## src/rtl/score_keeper_if.sv

```systemverilog
// score_keeper_if
// Bundles the game-control inputs and score-record outputs of score_keeper.
//   master : the game controller side (drives new_game, player_id,
//            game_timeout, Current_Score; reads the records)
//   slave  : score_keeper itself (reads the controls, drives Highest_Score,
//            Personel_Best, Player_Won, record_flag, busy)
// ID_W must equal $clog2(NUM_PLAYERS) of the attached score_keeper.
interface score_keeper_if #(
  parameter int ID_W = 2
);
  logic            new_game;
  logic [ID_W-1:0] player_id;
  logic            game_timeout;
  logic [6:0]      Current_Score;
  logic [6:0]      Highest_Score;
  logic [6:0]      Personel_Best;
  logic [2:0]      Player_Won;
  logic            record_flag;
  logic            busy;

  modport master (
    output new_game, player_id, game_timeout, Current_Score,
    input  Highest_Score, Personel_Best, Player_Won, record_flag, busy
  );

  modport slave (
    input  new_game, player_id, game_timeout, Current_Score,
    output Highest_Score, Personel_Best, Player_Won, record_flag, busy
  );
endinterface

```

## src/rtl/score_keeper.sv

```systemverilog
// score_keeper
// Per-player record keeper. When a game ends (rising edge of game_timeout
// while PLAYING) it captures the clamped final score, updates that player's
// personal best and the all-time high score, and counts record-setting games.
// Ports:
//   clk   : system clock, all updates on the rising edge
//   reset : synchronous, active-high
//   bus   : score_keeper_if.slave
//           in : new_game, player_id, game_timeout, Current_Score
//           out: Highest_Score, Personel_Best, Player_Won, record_flag, busy
module score_keeper #(
  parameter int NUM_PLAYERS = 4,
  parameter int MAX_SCORE   = 99
) (
  input logic           clk,
  input logic           reset,
  score_keeper_if.slave bus
);
  localparam int         ID_W    = $clog2(NUM_PLAYERS);
  localparam logic [6:0] MAX_S   = 7'(MAX_SCORE);
  localparam logic [2:0] WON_MAX = 3'd7;

  typedef enum logic [2:0] {
    IDLE,
    PLAYING,
    CAPTURE,
    UPDATE,
    DONE
  } state_t;

  state_t          state;
  logic [ID_W-1:0] active_id;
  logic [6:0]      best [NUM_PLAYERS];
  logic [6:0]      highest;
  logic [6:0]      final_score;
  logic [2:0]      won;
  logic            record;
  logic            timeout_q;
  logic            busy_q;
  logic [6:0]      clamped;

  // Scores beyond the two-digit display range are pinned to the ceiling
  // before any comparison so an overflowed counter cannot claim a record.
  always_comb begin
    clamped = (bus.Current_Score > MAX_S) ? MAX_S : bus.Current_Score;
  end

  // Game FSM plus all record storage. timeout_q follows game_timeout in every
  // state, so a level that is already high when PLAYING is entered looks like
  // "previous = 1" and never fakes an end-of-game edge. busy is registered
  // from the state being entered so it lines up exactly with PLAYING,
  // CAPTURE and UPDATE.
  always_ff @(posedge clk) begin
    if (reset) begin
      state       <= IDLE;
      active_id   <= '0;
      for (int i = 0; i < NUM_PLAYERS; i++) begin
        best[i] <= '0;
      end
      highest     <= '0;
      final_score <= '0;
      won         <= '0;
      record      <= 1'b0;
      timeout_q   <= 1'b0;
      busy_q      <= 1'b0;
    end else begin
      timeout_q <= bus.game_timeout;
      case (state)
        IDLE: begin
          if (bus.new_game) begin
            active_id <= bus.player_id;
            record    <= 1'b0;
            busy_q    <= 1'b1;
            state     <= PLAYING;
          end
        end
        PLAYING: begin
          if (bus.game_timeout && !timeout_q) begin
            state <= CAPTURE;
          end
        end
        CAPTURE: begin
          final_score <= clamped;
          state       <= UPDATE;
        end
        UPDATE: begin
          // Strictly-greater comparisons: a tie leaves every record alone.
          if (final_score > best[active_id]) begin
            best[active_id] <= final_score;
          end
          if (final_score > highest) begin
            highest <= final_score;
            record  <= 1'b1;
            if (won != WON_MAX) begin
              won <= won + 3'd1;
            end
          end
          busy_q <= 1'b0;
          state  <= DONE;
        end
        DONE: begin
          // A new game may start straight from DONE without waiting for
          // game_timeout to drop.
          if (bus.new_game) begin
            active_id <= bus.player_id;
            record    <= 1'b0;
            busy_q    <= 1'b1;
            state     <= PLAYING;
          end else if (!bus.game_timeout) begin
            state <= IDLE;
          end
        end
        default: begin
          busy_q <= 1'b0;
          state  <= IDLE;
        end
      endcase
    end
  end

  // Personal best always reflects the currently latched player, so it
  // switches on the same edge that latches a new player_id.
  assign bus.Highest_Score = highest;
  assign bus.Personel_Best = best[active_id];
  assign bus.Player_Won    = won;
  assign bus.record_flag   = record;
  assign bus.busy          = busy_q;
endmodule

```

## src/flat_wrapper.sv

```systemverilog
// flat-port wrapper written by rule: the top's interface ports become plain ports
module score_keeper_flat 
#(
  parameter int NUM_PLAYERS = 4,
  parameter int MAX_SCORE   = 99
)
  (clk, reset, bus_new_game, bus_player_id, bus_game_timeout, bus_Current_Score, bus_Highest_Score, bus_Personel_Best, bus_Player_Won, bus_record_flag, bus_busy);
  score_keeper_if #(.ID_W(2)) bus_i ();
  input logic clk;
  input logic reset;
  input wire logic [$bits(bus_i.new_game)-1:0] bus_new_game;
  input wire logic [$bits(bus_i.player_id)-1:0] bus_player_id;
  input wire logic [$bits(bus_i.game_timeout)-1:0] bus_game_timeout;
  input wire logic [$bits(bus_i.Current_Score)-1:0] bus_Current_Score;
  output wire logic [$bits(bus_i.Highest_Score)-1:0] bus_Highest_Score;
  output wire logic [$bits(bus_i.Personel_Best)-1:0] bus_Personel_Best;
  output wire logic [$bits(bus_i.Player_Won)-1:0] bus_Player_Won;
  output wire logic [$bits(bus_i.record_flag)-1:0] bus_record_flag;
  output wire logic [$bits(bus_i.busy)-1:0] bus_busy;
  assign bus_i.new_game = bus_new_game;
  assign bus_i.player_id = bus_player_id;
  assign bus_i.game_timeout = bus_game_timeout;
  assign bus_i.Current_Score = bus_Current_Score;
  assign bus_Highest_Score = bus_i.Highest_Score;
  assign bus_Personel_Best = bus_i.Personel_Best;
  assign bus_Player_Won = bus_i.Player_Won;
  assign bus_record_flag = bus_i.record_flag;
  assign bus_busy = bus_i.busy;
  score_keeper #(.NUM_PLAYERS(NUM_PLAYERS), .MAX_SCORE(MAX_SCORE)) u_core (.clk(clk), .reset(reset), .bus(bus_i));
endmodule
```

## config.mk

```make
export PLATFORM = asap7
export DESIGN_NAME = score_keeper_flat
export DESIGN_NICKNAME = d
export VERILOG_FILES = /design/src/rtl/score_keeper_if.sv /design/src/rtl/score_keeper.sv /design/src/flat_wrapper.sv
export SDC_FILE = /design/constraint.sdc
export NUM_CORES = 1
export LEC_CHECK = 0
export BUFFER_PORTS_ARGS = -buffer_cell BUFx2_ASAP7_75t_R
export CORE_MARGIN = 1
export CORE_UTILIZATION = 40
export CORNER = BC
export CTS_BUF_LIST = BUFx2_ASAP7_75t_R
export CTS_CLUSTER_DIAMETER = 40
export DETAILED_ROUTE_END_ITERATION = 10
export PLACE_DENSITY = 0.66
export SETUP_SLACK_MARGIN = 20.0
export SYNTH_ARGS = -nofsm -noshare
export SYNTH_HDL_FRONTEND = slang
export SYNTH_SLANG_ARGS = --single-unit
```

## constraint.sdc

```tcl
# times in ps, capacitances in fF
create_clock -name clk -period 765 [get_ports clk]
set_input_delay 114.75 -clock clk [delete_from_list [all_inputs] [get_ports clk]]
set_output_delay 114.75 -clock clk [all_outputs]
set_load 5 [all_outputs]
```

# == Yosys cells after proc, flatten, opt, wreduce, memory -nomap -nowiden ==
# Memories as Yosys holds them, arrays and structs flattened. A register that Yosys moved wholly into a read port is not among the register bits.
# Index checks and enable logic that the tools add are counted.
# totals
mem_bits_rw,28
register_bits,25
word_cells,59
mem_count,1
output_inout_bits,19
# memory_table
name,words,word_bits,rd,rd_ports_with_merged_regs,wr,line,source
u_core.best,4,7,1,1,4,score_keeper.sv:33,logic [6:0] best [NUM_PLAYERS];
# op_classes
reduce_logical,13
eq_ne,10
magnitude_cmp,3
n_addsub,1
muxes,22
n_bitwise,1
# ops
cell,count
$pmux 3 s5,1
$gt 7x7->1,2
$mux 7,2
$mux 3,4
$mux 1,10
$reduce_and 3->1,3
$gt 7x7->1 const B,1
$reduce_or 7->1,1
$eq 3x2->1 const B,2
$mux 2,3
$ne 2x1->1 const B,3
$ne 3x3->1 const B,2
$reduce_and 2->1,3
$pmux 1 s2,2
$reduce_or 2->1,2
$add 3x1->3 const B,1
$eq 3x1->1 const B,1
$eq 3x3->1 const B,1
$logic_not 3->1,1
$ne 2x2->1 const B,1
$reduce_bool 2->1,1
$logic_and 1x1->1,1
$logic_not 1->1,1
$not 1->1,1

# == Longest topological paths before layout ==
# Gate-level depths: netlist (run 1).
# logic_depth
ltp_word,7
depth_mapped,12
depth_no_buf,8

# == Worst setup path after synthesis (run 1) ==
# OpenSTA, ideal clock, no wires.
# synth_timing
path_type,flip-flop to flip-flop
startpoint,reg (tool-made name)
endpoint,mem u_core.best[2][4]
arrival_ps,272.0
setup_time_ps,15.1
path_slack_ps,478.0
n_path_buf,2
path_stages_with_launch,11
path_cell_list,DFFHQNx1 -> INVx1 -> OA211x2 -> OR2x2 -> BUFx2 -> XNOR2x1 -> OR4x2 -> OAI22x1 -> BUFx3 -> AND3x1 -> AO21x2
# synth_rtl
element,line
end: declaration,score_keeper.sv:33

==> reports/qor.csv, run 1 <==
metric,value,unit
Via density,6.853,
CP Capture Type,flip-flop,
global-route wire length before repair,1335,microns
First-pass DRT Iterations,4,
die area,152.9,sq um
maximum VDD drop,0.001552,V
largest net degree at the start of global routing,33,
drt total wl,833,microns
setup TNS,0,ps
CTS Root Cell,BUFx2,
cts bufs inserted,5,
largest area contributor in the netlist,DFFHQNx1,
post-synth cell types,34,
Worst Setup Start Kind,flip-flop,
reg2reg end,u_core.best[3][2],
Hold Buf Count CTS,0,
cells on worst reg2reg path,7,
Synth Flop Type,DFFHQNx1,
status,"finished, final reports clean",
row cnt,38,
pwr dens,4736,nW/um^2
M4 Wirelength,51,microns
worst hold slack,41.84,ps
DIE HEIGHT,12.36,microns
post-synth top area share,37.33,%
Tcrit/Tclk final,49.61,%
"top cells by area, synth","DFFHQNx1 37%, OA211x2 7.1%, NOR2x1 6.1%",
Setup Skew,6.440,ps
CTS tree,built,
worst path arrival time,418,ps
Post-Syn Area per Cell,0.1238,sq um
IO Count,32,
Clock transition at path regs,42,ps
# port buffers,31,
CP Max Fanout,28,
HP Class,reg -> reg,
fin crit period,379.5,ps
Max-Cap Viols,0,
Tightest Pin Transition,166.8,ps
HPWL after detailed placement,621,microns
RePlAce Congestion,0.5637,
Synth Warn #,1,
Max Freq,2635,MHz
worst-skew pair later-pin latency,46,ps
asr flop ratio synth,0,%
DRT antenna net count,0,
post-DR wirelength/cell,1.880,microns
worst setup path endpoint,u_core.best[3][2],
Via Count,3036,
top-count cell post-synth,DFFHQNx1,
M2 WL,368,microns
H-tree depth,2,
DR iter-0 viols,79,
Final Non-Filler Cells,443,
Routed M3 length,393,microns
area grow syn2layout,8.077,%
clk buf depth,2,
post-CTS setup buffer count,0,
relative slew slack,47.86,%
Starting Density,40.60,%
number of global-route vias before repair,2806,
Pins Over Slew Limit,0,
"reg-to-reg slack, setup",386,ps
Mapped Area,42.97,sq um
cells resized by post-CTS repair,0,
total grt overflow,0,
Core ar.,105.8,sq um
global-route usage over all layers,6.789,%
Yosys reg bits,55,
endpoints failing hold,0,
# setup viols final,0,
share of cells above drive strength 1,32.15,%
"Worst Path Class, Setup",reg -> reg,
Layout Nets,379,
post-synthesis sequential area ratio,37.33,%
drt drc,0,
DIE WIDTH,12.36,microns
Cells after DPL,435,
required time of the critical path,804,ps
RSZ-0062 raised after global routing,false,
LEAKAGE,29.78,nW
total nets after synthesis,360,
clock sink count,55,
Post-synth top cells,"55 x DFFHQNx1, 49 x INVx1, 30 x NOR2x1",
Mapped Cells,347,
n_diodes,0,
-- final cells by class --
class                   count  area (sq um)
flip-flops and latches     55         16.04
fillers                   555         59.38
well taps                  76         2.216
clock buffers               5        0.3645
clock inverters             3        0.3353
inverters                  49         2.143
repair buffers             31         2.260
multi-input cells         224         23.08
-- registers in the layout (all words and copies together), names as in the netlist, named ones only --
| register | flops |
|---|---|
| u_core.active_id | 2 |
| u_core.best | 28 |
| u_core.bus.Highest_Score | 7 |
| u_core.bus.Player_Won | 3 |
| u_core.bus.busy | 1 |
| u_core.bus.record_flag | 1 |
| u_core.final_score | 7 |
| u_core.state | 3 |
| u_core.timeout_q | 1 |
-- critical path, cell delays in order, from the launching register on --
cell      delay, ps
DFFHQNx1        105
OA211x2          55
OR3x1            21
AO22x1           19
OR4x2            38
OAI22x1          61
AND4x2           45
AO32x1           20
-- power by group --
part,total (mW),switching (mW),leakage (nW),internal (mW)
Sequential,0.118,0.00613,9.04,0.112
Clock,0.0528,0.0395,0.495,0.0133
Combinational,0.0487,0.0290,20.2,0.0197
Total,0.220,0.0746,29.8,0.145
-- layout by cell type, fill, tap and decap left out, drive strengths merged, types with 2 or more instances in the layout --
cell type  netlist  layout
AND3            27      27
AO221            3       3
AOI21            3       3
OR2             10      10
NOR2            30      30
AND2             6       6
OAI22            7       7
DFFHQN          55      55
AND4             5       5
OR3             10      10
XNOR2            5       5
OA211           26      26
NAND2           22      22
NAND3            2       2
AO32             7       7
BUF             19      36
INV             49      52
AO21            34      34
AO22             4       4
OA21            13      13
AOI211           3       3
-- worst min path at each step --
stage | startpoint | end | slack, ps | cells past startpoint
after floorplan | u_core.bus.Player_Won[2] | u_core.bus.Player_Won[2] | 38 | 1
after global placement | u_core.bus.Player_Won[2] | u_core.bus.Player_Won[2] | 40 | 1
after detailed placement | u_core.bus.Player_Won[2] | u_core.bus.Player_Won[2] | 40 | 1
after CTS | u_core.bus.Player_Won[2] | u_core.bus.Player_Won[2] | 42 | 1
after global routing | u_core.bus.Player_Won[2] | u_core.bus.Player_Won[2] | 44 | 1
final | u_core.bus.Player_Won[2] | u_core.bus.Player_Won[2] | 42 | 1
-- stage by stage --
stage	cell area [sq um]	total power, mW	setup WS, ps	utilization, %
2_1_floorplan	42.97	0.1685	478.0	-
3_3_place_gp	45.74	0.1708	385.2	43.22
3_5_place_dp	45.74	0.1712	381.4	43.22
4_1_cts	46.44	0.2206	385.4	43.88
5_1_grt	46.44	0.2259	375.6	43.88
6_report	46.44	0.2199	385.5	43.88
-- per-layer routing --
metal / share of wire (%) / GRT usage, %
M2: 44 / 16.44
M3: 47 / 13.34
M4: 6.1 / 1.789
M5: 2.3 / 1.524
M6: 0 / 0
M7: 0 / 0
-- logic make-up after synthesis --
family	after synthesis	share of synthesized area [%]
XOR/XNOR	6	2.307
AO/OA/AOI/OAI	104	27.49
adder cells (fa/ha/maj)	1	0.3054
flip-flops	55	37.33
AND/OR/NAND/NOR	113	23.62
buffers and inverters	68	8.958
Note: power is estimated with default switching activity, not from simulation.
==> run 2, diff against run 1 <==
--- a/config.mk
+++ b/config.mk
@@ -12,7 +12,7 @@
 export CTS_BUF_LIST = BUFx2_ASAP7_75t_R
 export CTS_CLUSTER_DIAMETER = 40
 export DETAILED_ROUTE_END_ITERATION = 10
-export PLACE_DENSITY = 0.66
+export PLACE_DENSITY = 0.68
 export SETUP_SLACK_MARGIN = 20.0
 export SYNTH_ARGS = -nofsm -noshare
 export SYNTH_HDL_FRONTEND = slang
==> constraint.sdc (replaced) <==
# times in ps, capacitances in fF
create_clock -name clk -period 340 [get_ports clk]
set_input_delay 51 -clock clk [delete_from_list [all_inputs] [get_ports clk]]
set_output_delay 51 -clock clk [all_outputs]
set_load 5 [all_outputs]
==> reports/qor.csv, run 2 (synthesized netlist as in run 1, its figures left out) <==
metric,value,unit,change
status,"finished, final reports clean",,unchanged
global-route usage over all layers,6.856,%,was 6.789%
Starting Density,40.60,%,unchanged
Tightest Pin Transition,106.9,ps,was 166.8 ps
# setup viols final,0,,unchanged
Final WS setup,38.49,ps,was 385.5 ps
Max Freq,3317,MHz,was 2635 MHz
H-tree depth,2,,unchanged
Buf/Inv on CP,2,,was 0
Top reg by flops,u_core.best,,unchanged
reg2reg end,u_core.best[0][3],,was u_core.best[3][2]
Largest register FFs,28,,unchanged
fin crit period,301.5,ps,was 379.5 ps
DIE WIDTH,12.36,microns,unchanged
pwr dens,10420,nW/um^2,was 4736 nW/um^2
"Slowest-stage cell, CP",DFFHQNx1,,unchanged
RSZ-0062 raised after global routing,false,,unchanged
post-CTS setup buffer count,0,,unchanged
cts bufs inserted,5,,unchanged
"commonest non-fill, non-tap cells in the layout","55 x DFFHQNx1, 49 x INVx1, 37 x BUFx2, 30 x NOR2x1, 27 x AND3x1",,"was 55 x DFFHQNx1, 49 x INVx1, 36 x BUFx2, 30 x NOR2x1, 27 x AND3x1"
Routed M3 length,405,microns,was 393 microns
IO Count,32,,unchanged
Via density,6.817,,was 6.853
DR iter-0 viols,88,,was 79
biggest cell delay along the critical path,41,ps,was 105 ps
worst-skew pair later-pin latency,45,ps,was 46 ps
Final Non-Filler Cells,449,,was 443
Core ar.,105.8,sq um,unchanged
Hold Buf Count CTS,0,,unchanged
hold path endpoint,u_core.timeout_q,,was u_core.bus.Player_Won[2]
Cells after DPL,441,,was 435
Levels on crit path,10,,was 7
setup TNS,0,ps,unchanged
drt total wl,849,microns,was 833 microns
Max-Cap Viols,0,,unchanged
total grt overflow,0,,unchanged
drt drc,0,,unchanged
Worst Setup Start Kind,flip-flop,,unchanged
CTS tree,built,,unchanged
endpoints failing hold,0,,unchanged
cells resized by post-CTS repair,0,,unchanged
die area,152.9,sq um,unchanged
row cnt,38,,unchanged
M4 Wirelength,68,microns,was 51 microns
DRT antenna net count,0,,unchanged
design area,47.09,sq um,was 46.44 sq um
Layout Nets,385,,was 379
hold depth,2,,was 1
largest net degree at the start of global routing,32,,was 33
"commonest non-fill, non-tap cell in the layout",DFFHQNx1,,unchanged
DIE HEIGHT,12.36,microns,unchanged
worst path arrival time,345,ps,was 418 ps
clk buf depth,2,,unchanged
Pins Over Slew Limit,0,,unchanged
# port buffers,31,,unchanged
M2 WL,357,microns,was 368 microns
post-DR wirelength/cell,1.891,microns,was 1.880 microns
global-route wire length before repair,1353,microns,was 1335 microns
area grow syn2layout,9.604,%,was 8.077%
"Worst Path Class, Setup",reg -> reg,,unchanged
n_diodes,0,,unchanged
CP Capture Type,flip-flop,,unchanged
maximum VDD drop,0.002552,V,was 0.001552 V
HPWL after detailed placement,633.2,microns,was 621 microns
Clock transition at path regs,38,ps,was 42 ps
CP top delay family,compound AO/OA/AOI/OAI gates,,unchanged
hold path start,bus_game_timeout,,was u_core.bus.Player_Won[2]
CP Max Fanout,28,,unchanged
number of global-route vias before repair,2798,,was 2806
HP Class,in -> reg,,was reg -> reg
required time of the critical path,383,ps,was 804 ps
relative slew slack,66.59,%,was 47.86%
Tcrit/Tclk final,88.68,%,was 49.61%
Via Count,3061,,was 3036
cells on worst reg2reg path,10,,was 7
CTS Root Cell,BUFx2,,unchanged
Setup Skew,6.033,ps,was 6.440 ps
"reg-to-reg slack, setup",38,ps,was 386 ps
pre-CTS WS,47.14,ps,was 381.4 ps
Area after DPL,46.26,sq um,was 45.74 sq um
share of cells above drive strength 1,33.24,%,was 32.15%
LEAKAGE,30.29,nW,was 29.78 nW
clock sink count,55,,unchanged
RePlAce Congestion,0.5871,,was 0.5637
First-pass DRT Iterations,6,,was 4
critical-path cell list,BUFx3 > NAND2x1 > OA211x2 > OR3x1 > AO22x1 > OR4x2 > OAI22x1 > BUFx3 > NAND2x1 > AO21x2,,was OA211x2 > OR3x1 > AO22x1 > OR4x2 > OAI22x1 > AND4x2 > AO32x1
==> run 2: layout make-up <==
class	instances	area (sq um)
fill	548	58.73
tap	76	2.216
multi-input combinational	224	23.08
timing repair buffer	37	2.785
sequential	55	16.04
clock buffer	6	0.4374
inverter	49	2.143
clock inverter	2	0.3937
==> run 2: worst reg2reg max path, stage delays in order (launching register included) <==
cell      delay, ps
DFFHQNx1         41
BUFx3            34
NAND2x1          12
OA211x2          33
OR3x1            22
AO22x1           19
OR4x2            38
OAI22x1          18
BUFx3            29
NAND2x1          30
AO21x2           25
==> run 2: worst max-delay path by stage <==
| stage | from | endpoint |
|---|---|---|
| 2_1_floorplan | flip-flop | u_core.best[2][4] |
| 3_3_place_gp | flip-flop | u_core.best[0][3] |
| 3_5_place_dp | flip-flop | u_core.best[0][3] |
| 4_1_cts | flip-flop | u_core.best[0][3] |
| 5_1_grt | flip-flop | u_core.best[0][3] |
| 6_report | flip-flop | u_core.best[0][3] |
==> run 2: per-layer routing <==
| metal | part of all wire (%) | vias up | track usage, % |
|---|---|---|---|
| M1 | - | 1241 | - |
| M2 | 42 | 1647 | 16.97 |
| M3 | 48 | 149 | 13.28 |
| M4 | 8.0 | 24 | 1.684 |
| M5 | 2.1 | 0 | 1.524 |
| M6 | 0 | 0 | 0 |
| M7 | 0 | - | 0 |
==> run 2: report_power, final <==
part	switching, mW	leakage [nW]	internal, mW
registers	0.00848	9.04	0.252
logic	0.0713	20.9	0.0474
clock network	0.0823	0.404	0.0291
==> run 2: stage by stage <==
step                      util [%]  hold WS [ps]  power [mW]
after floorplan                  -         38.21      0.3791
after global placement       43.72         39.67      0.3875
after detailed placement     43.72         39.84      0.3885
after CTS                    44.50         16.52      0.4921
after global routing         44.50         14.26      0.5039
final                        44.50         17.58      0.4909
==> run 3, diff against run 2 <==
--- a/config.mk
+++ b/config.mk
@@ -6,13 +6,15 @@
 export NUM_CORES = 1
 export LEC_CHECK = 0
 export BUFFER_PORTS_ARGS = -buffer_cell BUFx2_ASAP7_75t_R
+export CELL_PAD_IN_SITES_DETAIL_PLACEMENT = 1
+export CELL_PAD_IN_SITES_GLOBAL_PLACEMENT = 1
 export CORE_MARGIN = 1
 export CORE_UTILIZATION = 40
 export CORNER = BC
 export CTS_BUF_LIST = BUFx2_ASAP7_75t_R
 export CTS_CLUSTER_DIAMETER = 40
 export DETAILED_ROUTE_END_ITERATION = 10
-export PLACE_DENSITY = 0.68
+export PLACE_DENSITY = 0.8
 export SETUP_SLACK_MARGIN = 20.0
 export SYNTH_ARGS = -nofsm -noshare
 export SYNTH_HDL_FRONTEND = slang
==> reports/qor.csv, run 3 (synthesized netlist as in run 1, its figures left out) <==
metric,value,unit,change
Max Freq,3291,MHz,was 3317 MHz
Hold Buf Count CTS,0,,unchanged
clk buf depth,2,,unchanged
Area after DPL,46.26,sq um,unchanged
RePlAce Congestion,0.5683,,was 0.5871
worst hold slack,16.71,ps,was 17.58 ps
Setup Skew,5.282,ps,was 6.033 ps
# setup viols final,0,,unchanged
Layout Nets,385,,unchanged
maximum VDD drop,0.002424,V,was 0.002552 V
row cnt,38,,unchanged
endpoints failing hold,0,,unchanged
# port buffers,31,,unchanged
drt drc,0,,unchanged
share of cells above drive strength 1,33.24,%,unchanged
Tcrit/Tclk final,89.38,%,was 88.68%
area grow syn2layout,9.061,%,was 9.604%
global-route wire length before repair,1448,microns,was 1353 microns
clock sink count,55,,unchanged
largest net degree at the start of global routing,32,,unchanged
cells resized by post-CTS repair,0,,unchanged
CTS Root Cell,BUFx2,,unchanged
relative slew slack,68.47,%,was 66.59%
Tightest Pin Transition,100.9,ps,was 106.9 ps
n_diodes,0,,unchanged
CP Capture Type,flip-flop,,unchanged
Top reg by flops,u_core.best,,unchanged
HP Class,in -> reg,,unchanged
CP Max Fanout,24,,was 28
worst-skew pair later-pin latency,46,ps,was 45 ps
RSZ-0062 raised after global routing,false,,unchanged
DIE WIDTH,12.36,microns,unchanged
DR iter-0 viols,91,,was 88
IO Count,32,,unchanged
CTS tree,built,,unchanged
"commonest non-fill, non-tap cells in the layout","55 x DFFHQNx1, 49 x INVx1, 36 x BUFx2, 30 x NOR2x1, 27 x AND3x1",,"was 55 x DFFHQNx1, 49 x INVx1, 37 x BUFx2, 30 x NOR2x1, 27 x AND3x1"
global-route usage over all layers,7.403,%,was 6.856%
pwr dens,10420,nW/um^2,about the same
Worst Setup Start Kind,flip-flop,,unchanged
number of global-route vias before repair,2950,,was 2798
Clock transition at path regs,38,ps,about the same
hold depth,2,,unchanged
LEAKAGE,30.22,nW,was 30.29 nW
total power,0.4882,mW,was 0.4909 mW
Max-Cap Viols,0,,unchanged
First-pass DRT Iterations,3,,was 6
cells on worst reg2reg path,9,,was 10
DIE HEIGHT,12.36,microns,unchanged
post-DR wirelength/cell,2.009,microns,was 1.891 microns
required time of the critical path,385,ps,was 383 ps
"Worst Path Class, Setup",reg -> reg,,unchanged
cts bufs inserted,5,,unchanged
setup TNS,0,ps,unchanged
H-tree depth,2,,unchanged
DRT antenna net count,0,,unchanged
Core ar.,105.8,sq um,unchanged
HPWL after detailed placement,692.4,microns,was 633.2 microns
Via density,7.029,,was 6.817
Starting Density,40.60,%,unchanged
die area,152.9,sq um,unchanged
total grt overflow,0,,unchanged
drt total wl,902,microns,was 849 microns
"Core Util, Final",44.28,%,was 44.50%
"commonest non-fill, non-tap cell in the layout",DFFHQNx1,,unchanged
Largest register FFs,28,,unchanged
fin crit period,303.9,ps,was 301.5 ps
Pins Over Slew Limit,0,,unchanged
design area,46.86,sq um,was 47.09 sq um
worst path arrival time,348,ps,was 345 ps
post-CTS setup buffer count,0,,unchanged
Via Count,3156,,was 3061
status,"finished, final reports clean",,unchanged
[run 3: final timing paths]
kind | slack [ps] | start | to
worst max-delay path | 36 | flip-flop | u_core.best[0][3]
worst min-delay path | 17 | bus_game_timeout | u_core.timeout_q
worst max register to register | 36 | flip-flop | u_core.best[0][3]
worst min register to register | 42 | u_core.bus.Player_Won[2] | u_core.bus.Player_Won[2]
[run 3: per-layer routing]
metal	vias to the layer above	wire (microns)	GRT usage, %
M1	1241	-	-
M2	1771	386	17.76
M3	123	438	14.75
M4	21	60	2.105
M5	0	16	1.415
M6	0	0	0
M7	-	0	0
[run 3: final cells by class]
class                   instances  area, sq um
fillers                       694        58.96
clock inverters                 3       0.2333
clock buffers                   5       0.3645
well taps                      76        2.216
multi-input cells             224        23.08
flip-flops and latches         55        16.04
repair buffers                 37        2.785
inverters                      49        2.143
[run 3: metrics by stage]
stage | instances | setup WS (ps)
4_1_cts | 449 | 42.14
6_report | 449 | 36.09
2_1_floorplan | 347 | 52.96
3_3_place_gp | 441 | 47.22
5_1_grt | 449 | 26.57
3_5_place_dp | 441 | 42.94
[run 3: critical path: stages (launching register included)]
cell and delay [ps]:
DFFHQNx1 59, INVx1 23, OA211x2 41, OR3x1 22, AO22x1 19, OR4x2 38, OAI22x1 18, BUFx3 30
NAND2x1 22, AO21x2 24
[run 3: report_power, final]
part           switching (mW)  internal, mW  total, mW  leakage, nW
Sequential            0.00945         0.252      0.262         9.04
Combinational          0.0709        0.0474      0.118         20.8
Clock                  0.0823        0.0257      0.108        0.381
Total                   0.163         0.325      0.488         30.2
